**config.mk**
```make
export PLATFORM = ihp-sg13g2
export DESIGN_NAME = wsp_sequencer
export DESIGN_NICKNAME = d
export VERILOG_FILES = /design/src/rtl/wsp_pkg.sv /design/src/rtl/wsp_bit_counter.sv /design/src/rtl/wsp_sequencer.sv
export SDC_FILE = /design/constraint.sdc
export NUM_CORES = 1
export LEC_CHECK = 0
export ABC_CLOCK_PERIOD_IN_PS = 1980
export BUFFER_PORTS_ARGS = -buffer_cell sg13g2_buf_2
export CORE_MARGIN = 30
export CORE_UTILIZATION = 54
export CTS_BUF_LIST = sg13g2_buf_16
export DETAILED_ROUTE_END_ITERATION = 10
export PLACE_DENSITY = 0.9
export SYNTH_ARGS = -nofsm -noshare
export SYNTH_HDL_FRONTEND = slang
export SYNTH_SLANG_ARGS = --single-unit
```
**constraint.sdc**
```tcl
create_clock -name WRCK -period 1.98 [get_ports WRCK]
set_input_delay 0.396 -clock WRCK [delete_from_list [all_inputs] [get_ports WRCK]]
set_output_delay 0.396 -clock WRCK [all_outputs]
set_load 0.05 [all_outputs]
```
**src/rtl/wsp_pkg.sv**
```systemverilog
// Shared types and constants for the IEEE 1500 serial-port sequencer.
// WIR opcodes are shared by the sequencer, the test controller and the benches.
package wsp_pkg;

  typedef enum logic [2:0] {
    ST_IDLE    = 3'd0,
    ST_SETUP   = 3'd1,
    ST_CAPTURE = 3'd2,
    ST_SHIFT   = 3'd3,
    ST_UPDATE  = 3'd4,
    ST_DONE    = 3'd5
  } wsp_state_t;

  localparam int WSP_WIR_LEN = 3;

  localparam logic [2:0] WIR_WS_BYPASS  = 3'b000;
  localparam logic [2:0] WIR_WS_EXTEST  = 3'b001;
  localparam logic [2:0] WIR_WS_INTEST  = 3'b010;
  localparam logic [2:0] WIR_WS_PRELOAD = 3'b101;

  // Opcodes that place the boundary register between WSI and WSO; all others select WBY.
  function automatic logic wir_selects_wbr(input logic [2:0] op);
    return (op == WIR_WS_EXTEST) || (op == WIR_WS_INTEST) || (op == WIR_WS_PRELOAD);
  endfunction

endpackage

```
**src/rtl/wsp_bit_counter.sv**
```systemverilog
// Loadable down-counter tracking the remaining shift bits of one scan access.
// index counts up from 0 while the remaining count runs down to 1.
module wsp_bit_counter #(
  parameter int CNT_W = 6
) (
  input  logic             clk,
  input  logic             rst_n,
  input  logic             load,
  input  logic [CNT_W-1:0] load_val,
  input  logic             dec,
  output logic [CNT_W-1:0] index,
  output logic             last,
  output logic             zero
);

  logic [CNT_W-1:0] base_reg;
  logic [CNT_W-1:0] cnt_reg;

  always_ff @(posedge clk or negedge rst_n) begin
    if (!rst_n) begin
      base_reg <= '0;
      cnt_reg  <= '0;
    end else if (load) begin
      base_reg <= load_val;
      cnt_reg  <= load_val;
    end else if (dec && !zero) begin
      cnt_reg <= cnt_reg - CNT_W'(1);
    end
  end

  assign index = base_reg - cnt_reg;
  assign last  = (cnt_reg == CNT_W'(1));
  assign zero  = (cnt_reg == '0);

endmodule

```
**src/rtl/wsp_sequencer.sv**
```systemverilog
// IEEE 1500 serial-port sequencer: turns one WIR or DR scan request into a
// SelectWIR/CaptureWR/ShiftWR/UpdateWR sequence and collects the WSO bits.
module wsp_sequencer
  import wsp_pkg::*;
#(
  parameter int WIR_LEN = WSP_WIR_LEN,
  parameter int DR_MAX  = 32,
  parameter int CNT_W   = $clog2(DR_MAX + 1)
) (
  input  logic              WRCK,
  input  logic              WRSTN,
  input  logic              req_valid,
  output logic              req_ready,
  input  logic              req_is_wir,
  input  logic [CNT_W-1:0]  req_len,
  input  logic [DR_MAX-1:0] req_data,
  output logic              rsp_valid,
  output logic [DR_MAX-1:0] rsp_data,
  output logic              SelectWIR,
  output logic              CaptureWR,
  output logic              ShiftWR,
  output logic              UpdateWR,
  output logic              wsi_out,
  input  logic              wso_in
);

  wsp_state_t        state_reg;
  wsp_state_t        state_next;
  logic              is_wir_reg;
  logic [DR_MAX-1:0] data_reg;
  logic [DR_MAX-1:0] rsp_data_reg;
  logic              ready_reg;
  logic              rsp_valid_reg;
  logic              select_reg;
  logic              capture_reg;
  logic              shift_reg;
  logic              update_reg;
  logic              wsi_reg;

  logic              accept;
  logic [CNT_W-1:0]  eff_len;
  logic [CNT_W-1:0]  bit_index;
  logic              bit_last;
  logic              bit_zero;
  logic              select_src;
  logic              in_frame_next;

  assign accept = req_valid && (state_reg == ST_IDLE);

  always_comb begin
    eff_len = req_len;
    if (req_is_wir) begin
      eff_len = CNT_W'(WIR_LEN);
    end else if (req_len > CNT_W'(DR_MAX)) begin
      eff_len = CNT_W'(DR_MAX);
    end
  end

  wsp_bit_counter #(
    .CNT_W (CNT_W)
  ) u_bit_counter (
    .clk      (WRCK),
    .rst_n    (WRSTN),
    .load     (accept),
    .load_val (eff_len),
    .dec      (state_reg == ST_SHIFT),
    .index    (bit_index),
    .last     (bit_last),
    .zero     (bit_zero)
  );

  always_comb begin
    state_next = state_reg;
    unique case (state_reg)
      ST_IDLE:    if (accept) state_next = ST_SETUP;
      ST_SETUP:   state_next = ST_CAPTURE;
      ST_CAPTURE: state_next = bit_zero ? ST_UPDATE : ST_SHIFT;
      ST_SHIFT:   if (bit_last) state_next = ST_UPDATE;
      ST_UPDATE:  state_next = ST_DONE;
      ST_DONE:    state_next = ST_IDLE;
      default:    state_next = ST_IDLE;
    endcase
  end

  // Outputs are registered from the next state so every wrapper control is a clean flop.
  assign select_src    = accept ? req_is_wir : is_wir_reg;
  assign in_frame_next = (state_next == ST_SETUP) || (state_next == ST_CAPTURE) ||
                         (state_next == ST_SHIFT) || (state_next == ST_UPDATE);

  always_ff @(posedge WRCK or negedge WRSTN) begin
    if (!WRSTN) begin
      state_reg     <= ST_IDLE;
      is_wir_reg    <= 1'b0;
      data_reg      <= '0;
      rsp_data_reg  <= '0;
      ready_reg     <= 1'b1;
      rsp_valid_reg <= 1'b0;
      select_reg    <= 1'b0;
      capture_reg   <= 1'b0;
      shift_reg     <= 1'b0;
      update_reg    <= 1'b0;
      wsi_reg       <= 1'b0;
    end else begin
      state_reg     <= state_next;
      ready_reg     <= (state_next == ST_IDLE);
      rsp_valid_reg <= (state_next == ST_DONE);
      select_reg    <= in_frame_next && select_src;
      capture_reg   <= (state_next == ST_CAPTURE);
      shift_reg     <= (state_next == ST_SHIFT);
      update_reg    <= (state_next == ST_UPDATE);
      wsi_reg       <= 1'b0;

      if (accept) begin
        is_wir_reg   <= req_is_wir;
        data_reg     <= req_data;
        rsp_data_reg <= '0;
      end else if (state_next == ST_SHIFT) begin
        // data_reg drains LSB-first so wsi_out is always the next bit to present.
        wsi_reg  <= data_reg[0];
        data_reg <= data_reg >> 1;
      end

      if (state_reg == ST_SHIFT) begin
        rsp_data_reg <= rsp_data_reg | (DR_MAX'(wso_in) << bit_index);
      end
    end
  end

  assign req_ready = ready_reg;
  assign rsp_valid = rsp_valid_reg;
  assign rsp_data  = rsp_data_reg;
  assign SelectWIR = select_reg;
  assign CaptureWR = capture_reg;
  assign ShiftWR   = shift_reg;
  assign UpdateWR  = update_reg;
  assign wsi_out   = wsi_reg;

endmodule

```
==> results of run 1 <==
## through the flow
| stage | utilization | hold slack (ps) | cells |
|---|---|---|---|
| after floorplan | - | 252.3 | 435 |
| after global placement | 0.6240 | 261.9 | 542 |
| after detailed placement | 0.6240 | 260.1 | 542 |
| after CTS | 0.6860 | 275.9 | 568 |
| after global routing | 0.6860 | 279.0 | 568 |
| final | 0.6860 | 273.3 | 568 |
## cell type report
class / instances / area, µm² / share of cell area
Timing Repair Buffer: 130 / 1094 / 0.1206
Clock inverter: 9 / 48.99 / 0.005399
Clock buffer: 17 / 771.1 / 0.08498
Multi-Input combinational cell: 308 / 2805 / 0.3091
Sequential cell: 87 / 4262 / 0.4697
Inverter: 17 / 92.53 / 0.01020
## how the worst min path moves through the flow
stage | slack, ps | endpoint | start
2_1_floorplan | 250 | wsi_out | data_reg[0]
3_3_place_gp | 260 | wsi_out | data_reg[0]
3_5_place_dp | 260 | wsi_out | data_reg[0]
4_1_cts | 280 | wsi_out | data_reg[0]
5_1_grt | 280 | wsi_out | data_reg[0]
6_report | 270 | wsi_out | data_reg[0]
## where the power goes
group	switching, mW	internal (mW)
Clock	0.547	1.25
Sequential	0.248	3.31
Combinational	1.58	0.830
## layer usage
layer / up-vias / part of all wire / global-route usage
Metal1: 1802 / - / -
Metal2: 1587 / 0.51 / 0.1653
Metal5: - / 0 / 0
Metal3: 82 / 0.46 / 0.1062
Metal4: 0 / 0.029 / 0.0005687
## synthesized netlist by cell type (all sizes together)
cell type	n	area share
a21oi	46	0.058
a221oi	1	0.0020
a22oi	9	0.013
and2	4	0.0049
and3	3	0.0052
and4	1	0.0020
buf	22	0.028
dfrbpq	87	0.58
dlygate4sd2	1	0.0020
inv	17	0.013
mux2	3	0.0074
nand2	75	0.075
nand2b	4	0.0049
nand3	2	0.0025
nand3b	2	0.0034
nor2	12	0.012
nor2b	42	0.052
nor3	8	0.011
nor4	3	0.0059
o21ai	79	0.097
or2	5	0.0064
or4	1	0.0020
xnor2	7	0.014
xor2	1	0.0020
## cells by family (layout without fill, tap and decap cells)
family          after synthesis  after routing  share of synthesized area
buf+inv                      40            173                    0.04229
flops                        87             87                     0.5776
mux                           3              3                   0.007377
xor+xnor                      8              8                    0.01574
compound gates              135            135                     0.1704
simple gates                162            162                     0.1866
## layout by cell type (no fill, tap or decap), types with 9 or more instances in the layout
master	synthesis	layout
dfrbpq_1	87	87
buf_2	5	83
o21ai_1	79	79
nand2_1	73	73
buf_1	12	47
a21oi_1	44	44
nor2b_1	41	41
inv_1	17	26
buf_16	0	17
nor2_1	12	12
a22oi_1	9	9
## critical path, stage by stage, from the launching register on
cell	delay, ps
dfrbpq_1	210
nor2_1	190
inv_1	110
nor3_1	110
buf_1	200
buf_1	200
buf_1	200
nand2_1	110
o21ai_1	60
==> impl_metrics.toml, run 1 <==
[finish]
postLayoutCellArea_um2 = 9074
drive_gt1_frac = 0.1919
syn_to_final_growth_pct = 22.97
fin_nets = 604
fillCellCount = 602
antenna_cells = 0

[drt]
dr_total_vias = 3471
drt_iter0_markers = 185
ant_nets = 0
dr_wl_metal4_um = 445
wl_metal3_mm = 6.948
drc = 0
vias_per_cell = 6.111
routedWlPerCell_um = 26.80
drt_pass1_iterations = 4
wirelength_mm = 15.22
wl_metal2_mm = 7.829

[timing]
skew_ps = 16.65
fin_crit_ps = 1521
setup_tns_ps = 0
fin_ws_ps = 459.5
final.period_utilization = 0.7679
setup_viol = 0
grt_setup_unrepaired = "no"
hold_viol = 0
tightest_slew_ps = 284.3
slew_violations = 0
drv_fanout = 1
maxSlewHeadroom = 0.8866
fmax_mhz = 657.7

[floorplanning]
die_h_um = 176.9
die_x_um = 176.9
dieArea_um2 = 31290
ios = 82
rows = 30
initial_utilization = 0.5579
taps = 0
design.core.area_um2 = 13230

[global_route]
grt_max_degree = 17
grt_pass1_wl_mm = 23.39
grt_antenna_before_repair = 0
grt_pass1_vias = 3520
grt_overflow = 0
track_usage = 0.06644

[clocking]
cts_tree = "done"
cts_max_level = 4
postCtsSetupBuffers = 0
cts.sinks = 87
clkLatencyLatePin_ps = 220
cts_inserted_buffers = 17
clockRootBuffer = "buf_16"
clockBufferDepth = 2
ctsHoldBuffers = 0
path_clk_slew_ps = 20
post_cts_resize_count = 0

[setup_path]
rr_startpoint = "state_reg[0]"
rrSetupSlack_ps = 460
end_kind = "flop"
crit_start = "state_reg[0]"
crit_type = "reg2reg"
startpoint_type = "flop"
cp.required_ps = 2050
worst_r2r_path_depth = 8
worstSetupEndpoint = "data_reg[6]"
worst_ep_arrival_time_ps = 1590
cp_max_fo = 8
worstReg2RegEnd = "data_reg[6]"

[placement]
gp_congestion = 0.5306
place_area_um2 = 8254
port_buffers = 81
dpl_worst_slack_ps = 467.3
dp_hpwl_mm = 12.03

[yosys]
ys_ff_latch = 87
synth_warnings = 1
ys_types = 33
seq_area_frac_synth = 0.5776
synth.net_count = 478
postSynthCellCount = 435
synth_area_per_cell_um2 = 16.96
syn-cell-area_um2 = 7379

[job]
maxCapViolCount = 0

[worst_hold_path]
min_delay_path_depth = 1
hold_path_class = "reg2reg"

[power]
p_per_area_nw_per_um2 = 856.2
total_power_mw = 7.769
ir_drop_uv = 8027
cellLeakagePower_nw = 328.3

[status]
failed_checks = "fanout limit"
status = "finished, violations left"
Power figures use the tool's default switching activity.
==> run 2: changes to the inputs <==
--- a/config.mk
+++ b/config.mk
@@ -5,7 +5,7 @@
 export SDC_FILE = /design/constraint.sdc
 export NUM_CORES = 1
 export LEC_CHECK = 0
-export ABC_CLOCK_PERIOD_IN_PS = 1980
+export ABC_CLOCK_PERIOD_IN_PS = 1400
 export BUFFER_PORTS_ARGS = -buffer_cell sg13g2_buf_2
 export CORE_MARGIN = 30
 export CORE_UTILIZATION = 54
==> constraint.sdc (replaced) <==
create_clock -name WRCK -period 1.4 [get_ports WRCK]
set_input_delay 0.28 -clock WRCK [delete_from_list [all_inputs] [get_ports WRCK]]
set_output_delay 0.28 -clock WRCK [all_outputs]
set_load 0.05 [all_outputs]
==> impl_metrics.toml, run 2 (synthesis gave the netlist of run 1 again) <==
[timing]
fin_crit_ps = 1361
drv_fanout = 1
hold_viol = 0
fmax_mhz = 734.8
setup_viol = 0
setup_tns_ps = 0
final.period_utilization = 0.9721
holdWs_ps = 227.8
grt_setup_unrepaired = "yes"
fin_ws_ps = 39.01
slew_violations = 0
maxSlewHeadroom = 0.9028
tightest_slew_ps = 243.7
skew_ps = 8.096

[finish]
fin_nets = 639
finalNonFillerCells = 603
utilization = 0.7210
layout_common_cells = "buf_2 (103), dfrbpq_1 (84), o21ai_1 (79)"
drive_gt1_frac = 0.2454
mostFrequentLayoutCell = "buf_2"
syn_to_final_growth_pct = 29.24
postLayoutCellArea_um2 = 9536
antenna_cells = 0

[placement]
gp_congestion = 0.5319
dpl.cell_count = 557
port_buffers = 81
dpl_worst_slack_ps = -29.79
dp_hpwl_mm = 11.69
place_area_um2 = 8508

[worst_hold_path]
min_delay_path_depth = 3
hold_path_class = "in2reg"

[drt]
routedWlPerCell_um = 25.08
ant_nets = 0
vias_per_cell = 5.960
wirelength_mm = 15.12
drc = 0
dr_total_vias = 3594
drt_iter0_markers = 169
drt_pass1_iterations = 4

[power]
cellLeakagePower_nw = 309.1
total_power_mw = 11.45
ir_drop_uv = 19870
p_per_area_nw_per_um2 = 1201

[clocking]
cts_max_level = 4
cts_tree = "done"
path_clk_slew_ps = 20
clockBufferDepth = 2
cts.sinks = 87
clockRootBuffer = "buf_16"
cts_inserted_buffers = 17
clkLatencyLatePin_ps = 210

[setup_path]
end_kind = "flop"
path_buf_inv = 1
critPathSlowestCell = "a221oi_1"
path_cells = "nand2b_1 > a221oi_1 > o21ai_1 > buf_2 > and3_2 > o21ai_1 > o21ai_1"
worst_ep_arrival_time_ps = 1450
cp.required_ps = 1490
critical_path_depth = 7
crit_top_cell = "o21ai_1"
cp_slowest_stage_delay_ps = 250
crit_family = "compound AO/OA/AOI/OAI gates"
cp_max_fo = 6
crit_type = "reg2reg"
rrSetupSlack_ps = 40
worst_r2r_path_depth = 7
startpoint_type = "flop"

[floorplanning]
die_x_um = 176.9
design.core.area_um2 = 13230
ios = 82
rows = 30
taps = 0
die_h_um = 176.9
dieArea_um2 = 31290
initial_utilization = 0.5579

[global_route]
grt_overflow = 0
grt_pass1_wl_mm = 22.85
grt_pass1_vias = 3417
grt_max_degree = 17
grt_antenna_before_repair = 0
track_usage = 0.06484

[job]
maxCapViolCount = 0

[status]
failed_checks = "fanout limit"
status = "finished, violations left"
## run 2: changes by cell type in the layout (fill, tap and decap cells not counted), moves of 2 or more
cell	previous run	this run
dfrbpq_2	0	3
buf_2	83	103
and3_2	1	3
and3_1	2	0
dfrbpq_1	87	84
buf_8	0	8
buf_4	0	3
buf_1	47	51
## run 2: path summary, 6_finish.rpt
| path | start | end |
|---|---|---|
| max | u_bit_counter.cnt_reg[1] | rsp_data[13] |
| min | req_data[12] | data_reg[12] |
| max reg2reg | u_bit_counter.cnt_reg[1] | rsp_data[13] |
| min reg2reg | data_reg[0] | wsi_out |
| max in group asynchronous | WRSTN | data_reg[16] |
| min in group asynchronous | WRSTN | data_reg[27] |
## run 2: repair_timing
item,CTS,global route
pin swaps,2,19
resized for setup,0,8
setup buffers,2,18
endpoints found under the setup margin,25,64
hold buffers,0,0
## run 2: final cells by class
class                   count  area (µm²)
clock inverters             9       48.99
multi-input cells         308        2820
repair buffers            165        1537
fillers                   568        3690
inverters                  17       92.53
flip-flops and latches     87        4267
clock buffers              17       771.1
## run 2: tightest hold or removal path, stage by stage
cell     delay (ps)
buf_2            60
nand2_1          30
o21ai_1          40
## run 2: report_power, final
part,switching [mW],internal (mW),total [mW]
clock network,0.752,1.77,2.52
logic,2.38,1.54,3.92
registers,0.321,4.69,5.01
## run 2: metal layers
metal | routed length, µm | global-route usage
Metal3 | 6930 | 0.1065
Metal5 | 7 | 0
Metal4 | 396 | 0
Metal2 | 7789 | 0.1582
==> run 3: changes to the inputs <==
--- a/config.mk
+++ b/config.mk
@@ -7,11 +7,12 @@
 export LEC_CHECK = 0
 export ABC_CLOCK_PERIOD_IN_PS = 1400
 export BUFFER_PORTS_ARGS = -buffer_cell sg13g2_buf_2
+export CORE_ASPECT_RATIO = 1.5
 export CORE_MARGIN = 30
-export CORE_UTILIZATION = 54
+export CORE_UTILIZATION = 55
 export CTS_BUF_LIST = sg13g2_buf_16
 export DETAILED_ROUTE_END_ITERATION = 10
-export PLACE_DENSITY = 0.9
+export PLACE_DENSITY = 0.91
 export SYNTH_ARGS = -nofsm -noshare
 export SYNTH_HDL_FRONTEND = slang
 export SYNTH_SLANG_ARGS = --single-unit
==> impl_metrics.toml, run 3 (synthesis gave the netlist of run 1 again) <==
[drt]
vias_per_cell = 5.981
drt_pass1_iterations = 4
drc = 0
dr_total_vias = 3553
ant_nets = 0
routedWlPerCell_um = 25.26
drt_iter0_markers = 225
wirelength_mm = 15.00

[clocking]
cts_inserted_buffers = 17
path_clk_slew_ps = 20
cts_tree = "done"
cts_max_level = 4
clkLatencyLatePin_ps = 220
clockBufferDepth = 2
clockRootBuffer = "buf_16"
cts.sinks = 87

[worst_hold_path]
hold_path_class = "in2reg"
holdPathEnd = "data_reg[26]"
hp-start = "req_data[26]"
min_delay_path_depth = 3

[setup_path]
critical_path_depth = 8
path_buf_inv = 2
worst_ep_arrival_time_ps = 1470
critPathSlowestCell = "dfrbpq_1"
cp.required_ps = 1490
end_kind = "flop"
startpoint_type = "flop"
cp_max_fo = 4
worstReg2RegEnd = "rsp_data[4]"
cp_slowest_stage_delay_ps = 230
crit_family = "compound AO/OA/AOI/OAI gates"
worst_r2r_path_depth = 8
rrSetupSlack_ps = 10
rr_startpoint = "u_bit_counter.base_reg[1]"
path_cells = "nand2b_1 > a221oi_1 > buf_2 > o21ai_1 > buf_2 > and3_1 > o21ai_1 > o21ai_1"
crit_top_cell = "o21ai_1"
crit_type = "reg2reg"

[global_route]
grt_max_degree = 17
grt_pass1_wl_mm = 23.10
grt_antenna_before_repair = 0
grt_overflow = 0
track_usage = 0.06596
grt_pass1_vias = 3356

[timing]
skew_ps = 9.761
slew_violations = 0
fmax_mhz = 719.8
hold_viol = 0
drv_fanout = 1
tightest_slew_ps = 257.8
fin_crit_ps = 1389
final.period_utilization = 0.9924
setup_viol = 0
maxSlewHeadroom = 0.8972

[job]
maxCapViolCount = 0

[power]
p_sw_mw = 3.385
ir_drop_uv = 10660
power_frac_comb = 0.330
cellLeakagePower_nw = 311.6
internal-power_mw = 7.879
power.share.sequential = 0.446
p_per_area_nw_per_um2 = 1197
netSwitchingFraction = 0.3005
pwr-share-clk = 0.223

[finish]
antenna_cells = 0
fin_nets = 630
drive_gt1_frac = 0.2323
syn_to_final_growth_pct = 27.56
layout_common_cells = "buf_2 (96), dfrbpq_1 (85), o21ai_1 (79)"
utilization = 0.7154
fillCellCount = 557
mostFrequentLayoutCell = "buf_2"
finalNonFillerCells = 594
postLayoutCellArea_um2 = 9413

[floorplanning]
ios = 82
taps = 0
initial_utilization = 0.5608
rows = 37
die_x_um = 154.6
dieArea_um2 = 31200
design.core.area_um2 = 13160
die_h_um = 201.9

[placement]
gp_congestion = 0.5490
port_buffers = 81
dp_hpwl_mm = 11.97
dpl.cell_count = 558
place_area_um2 = 8481

[status]
status = "finished, violations left"
failed_checks = "fanout limit"
==> run 3: worst reg2reg max path, delay by kind of cell, from the launching register on <==
kind	cells	stage delay [ps]
compound gates	4	570
buf+inv	2	240
flops	1	230
simple gates	2	230
==> run 3: final cells by class <==
type,instances,area (µm²),share of cell area
clock inverter,9,48.99,0.005204
clock buffer,17,771.1,0.08192
timing repair buffer,156,1408,0.1496
inverter,17,92.53,0.009830
multi-input combinational,308,2827,0.3003
sequential,87,4266,0.4532
==> run 3: layer usage <==
metal   track usage  wire length, µm  up-vias
Metal3      0.09559             6315      111
Metal2       0.1770             7985     1583
Metal4            0              703        0
Metal5            0                0        -
Metal1            -                -     1859
==> run 3: power by group through the flow <==
stage / sequential, mW / clock, mW / combinational [mW]
after detailed placement: 5.03 / 0 / 3.63
after floorplan: 5.53 / 0 / 1.99
after global routing: 5.09 / 2.63 / 4.09
final: 5.02 / 2.52 / 3.72
after CTS: 5.01 / 2.55 / 3.68
after global placement: 4.99 / 0 / 3.49
==> run 3: how the worst max path moves through the flow <==
stage	startpoint	to	slack (ps)
6_report	u_bit_counter.base_reg[1]	rsp_data[4]	10
3_3_place_gp	u_bit_counter.cnt_reg[0]	rsp_data[19]	80
4_1_cts	u_bit_counter.cnt_reg[0]	rsp_data[17]	60
2_1_floorplan	u_bit_counter.cnt_reg[0]	rsp_data[24]	170
3_5_place_dp	u_bit_counter.cnt_reg[0]	rsp_data[17]	-30
5_1_grt	u_bit_counter.base_reg[1]	rsp_data[31]	-40
==> run 3: repair_timing <==
item | CTS | global route
hold buffers | 0 | 0
endpoints found under the setup margin | 11 | 54
pin swaps | 2 | 6
resized for setup | 0 | 7
setup buffers | 2 | 8
==> run 3: stage by stage <==
step | power [mW] | worst slack [ps] | hold WS, ps | TNS (ps)
after floorplan | 7.525 | 169.5 | 252.3 | 0
after global placement | 8.481 | 77.64 | 263.5 | 0
after detailed placement | 8.654 | -26.06 | 264.2 | -59.40
after CTS | 11.24 | 55.99 | 200.6 | 0
after global routing | 11.82 | -39.32 | 203.1 | -560.7
final | 11.26 | 10.70 | 224.3 | 0
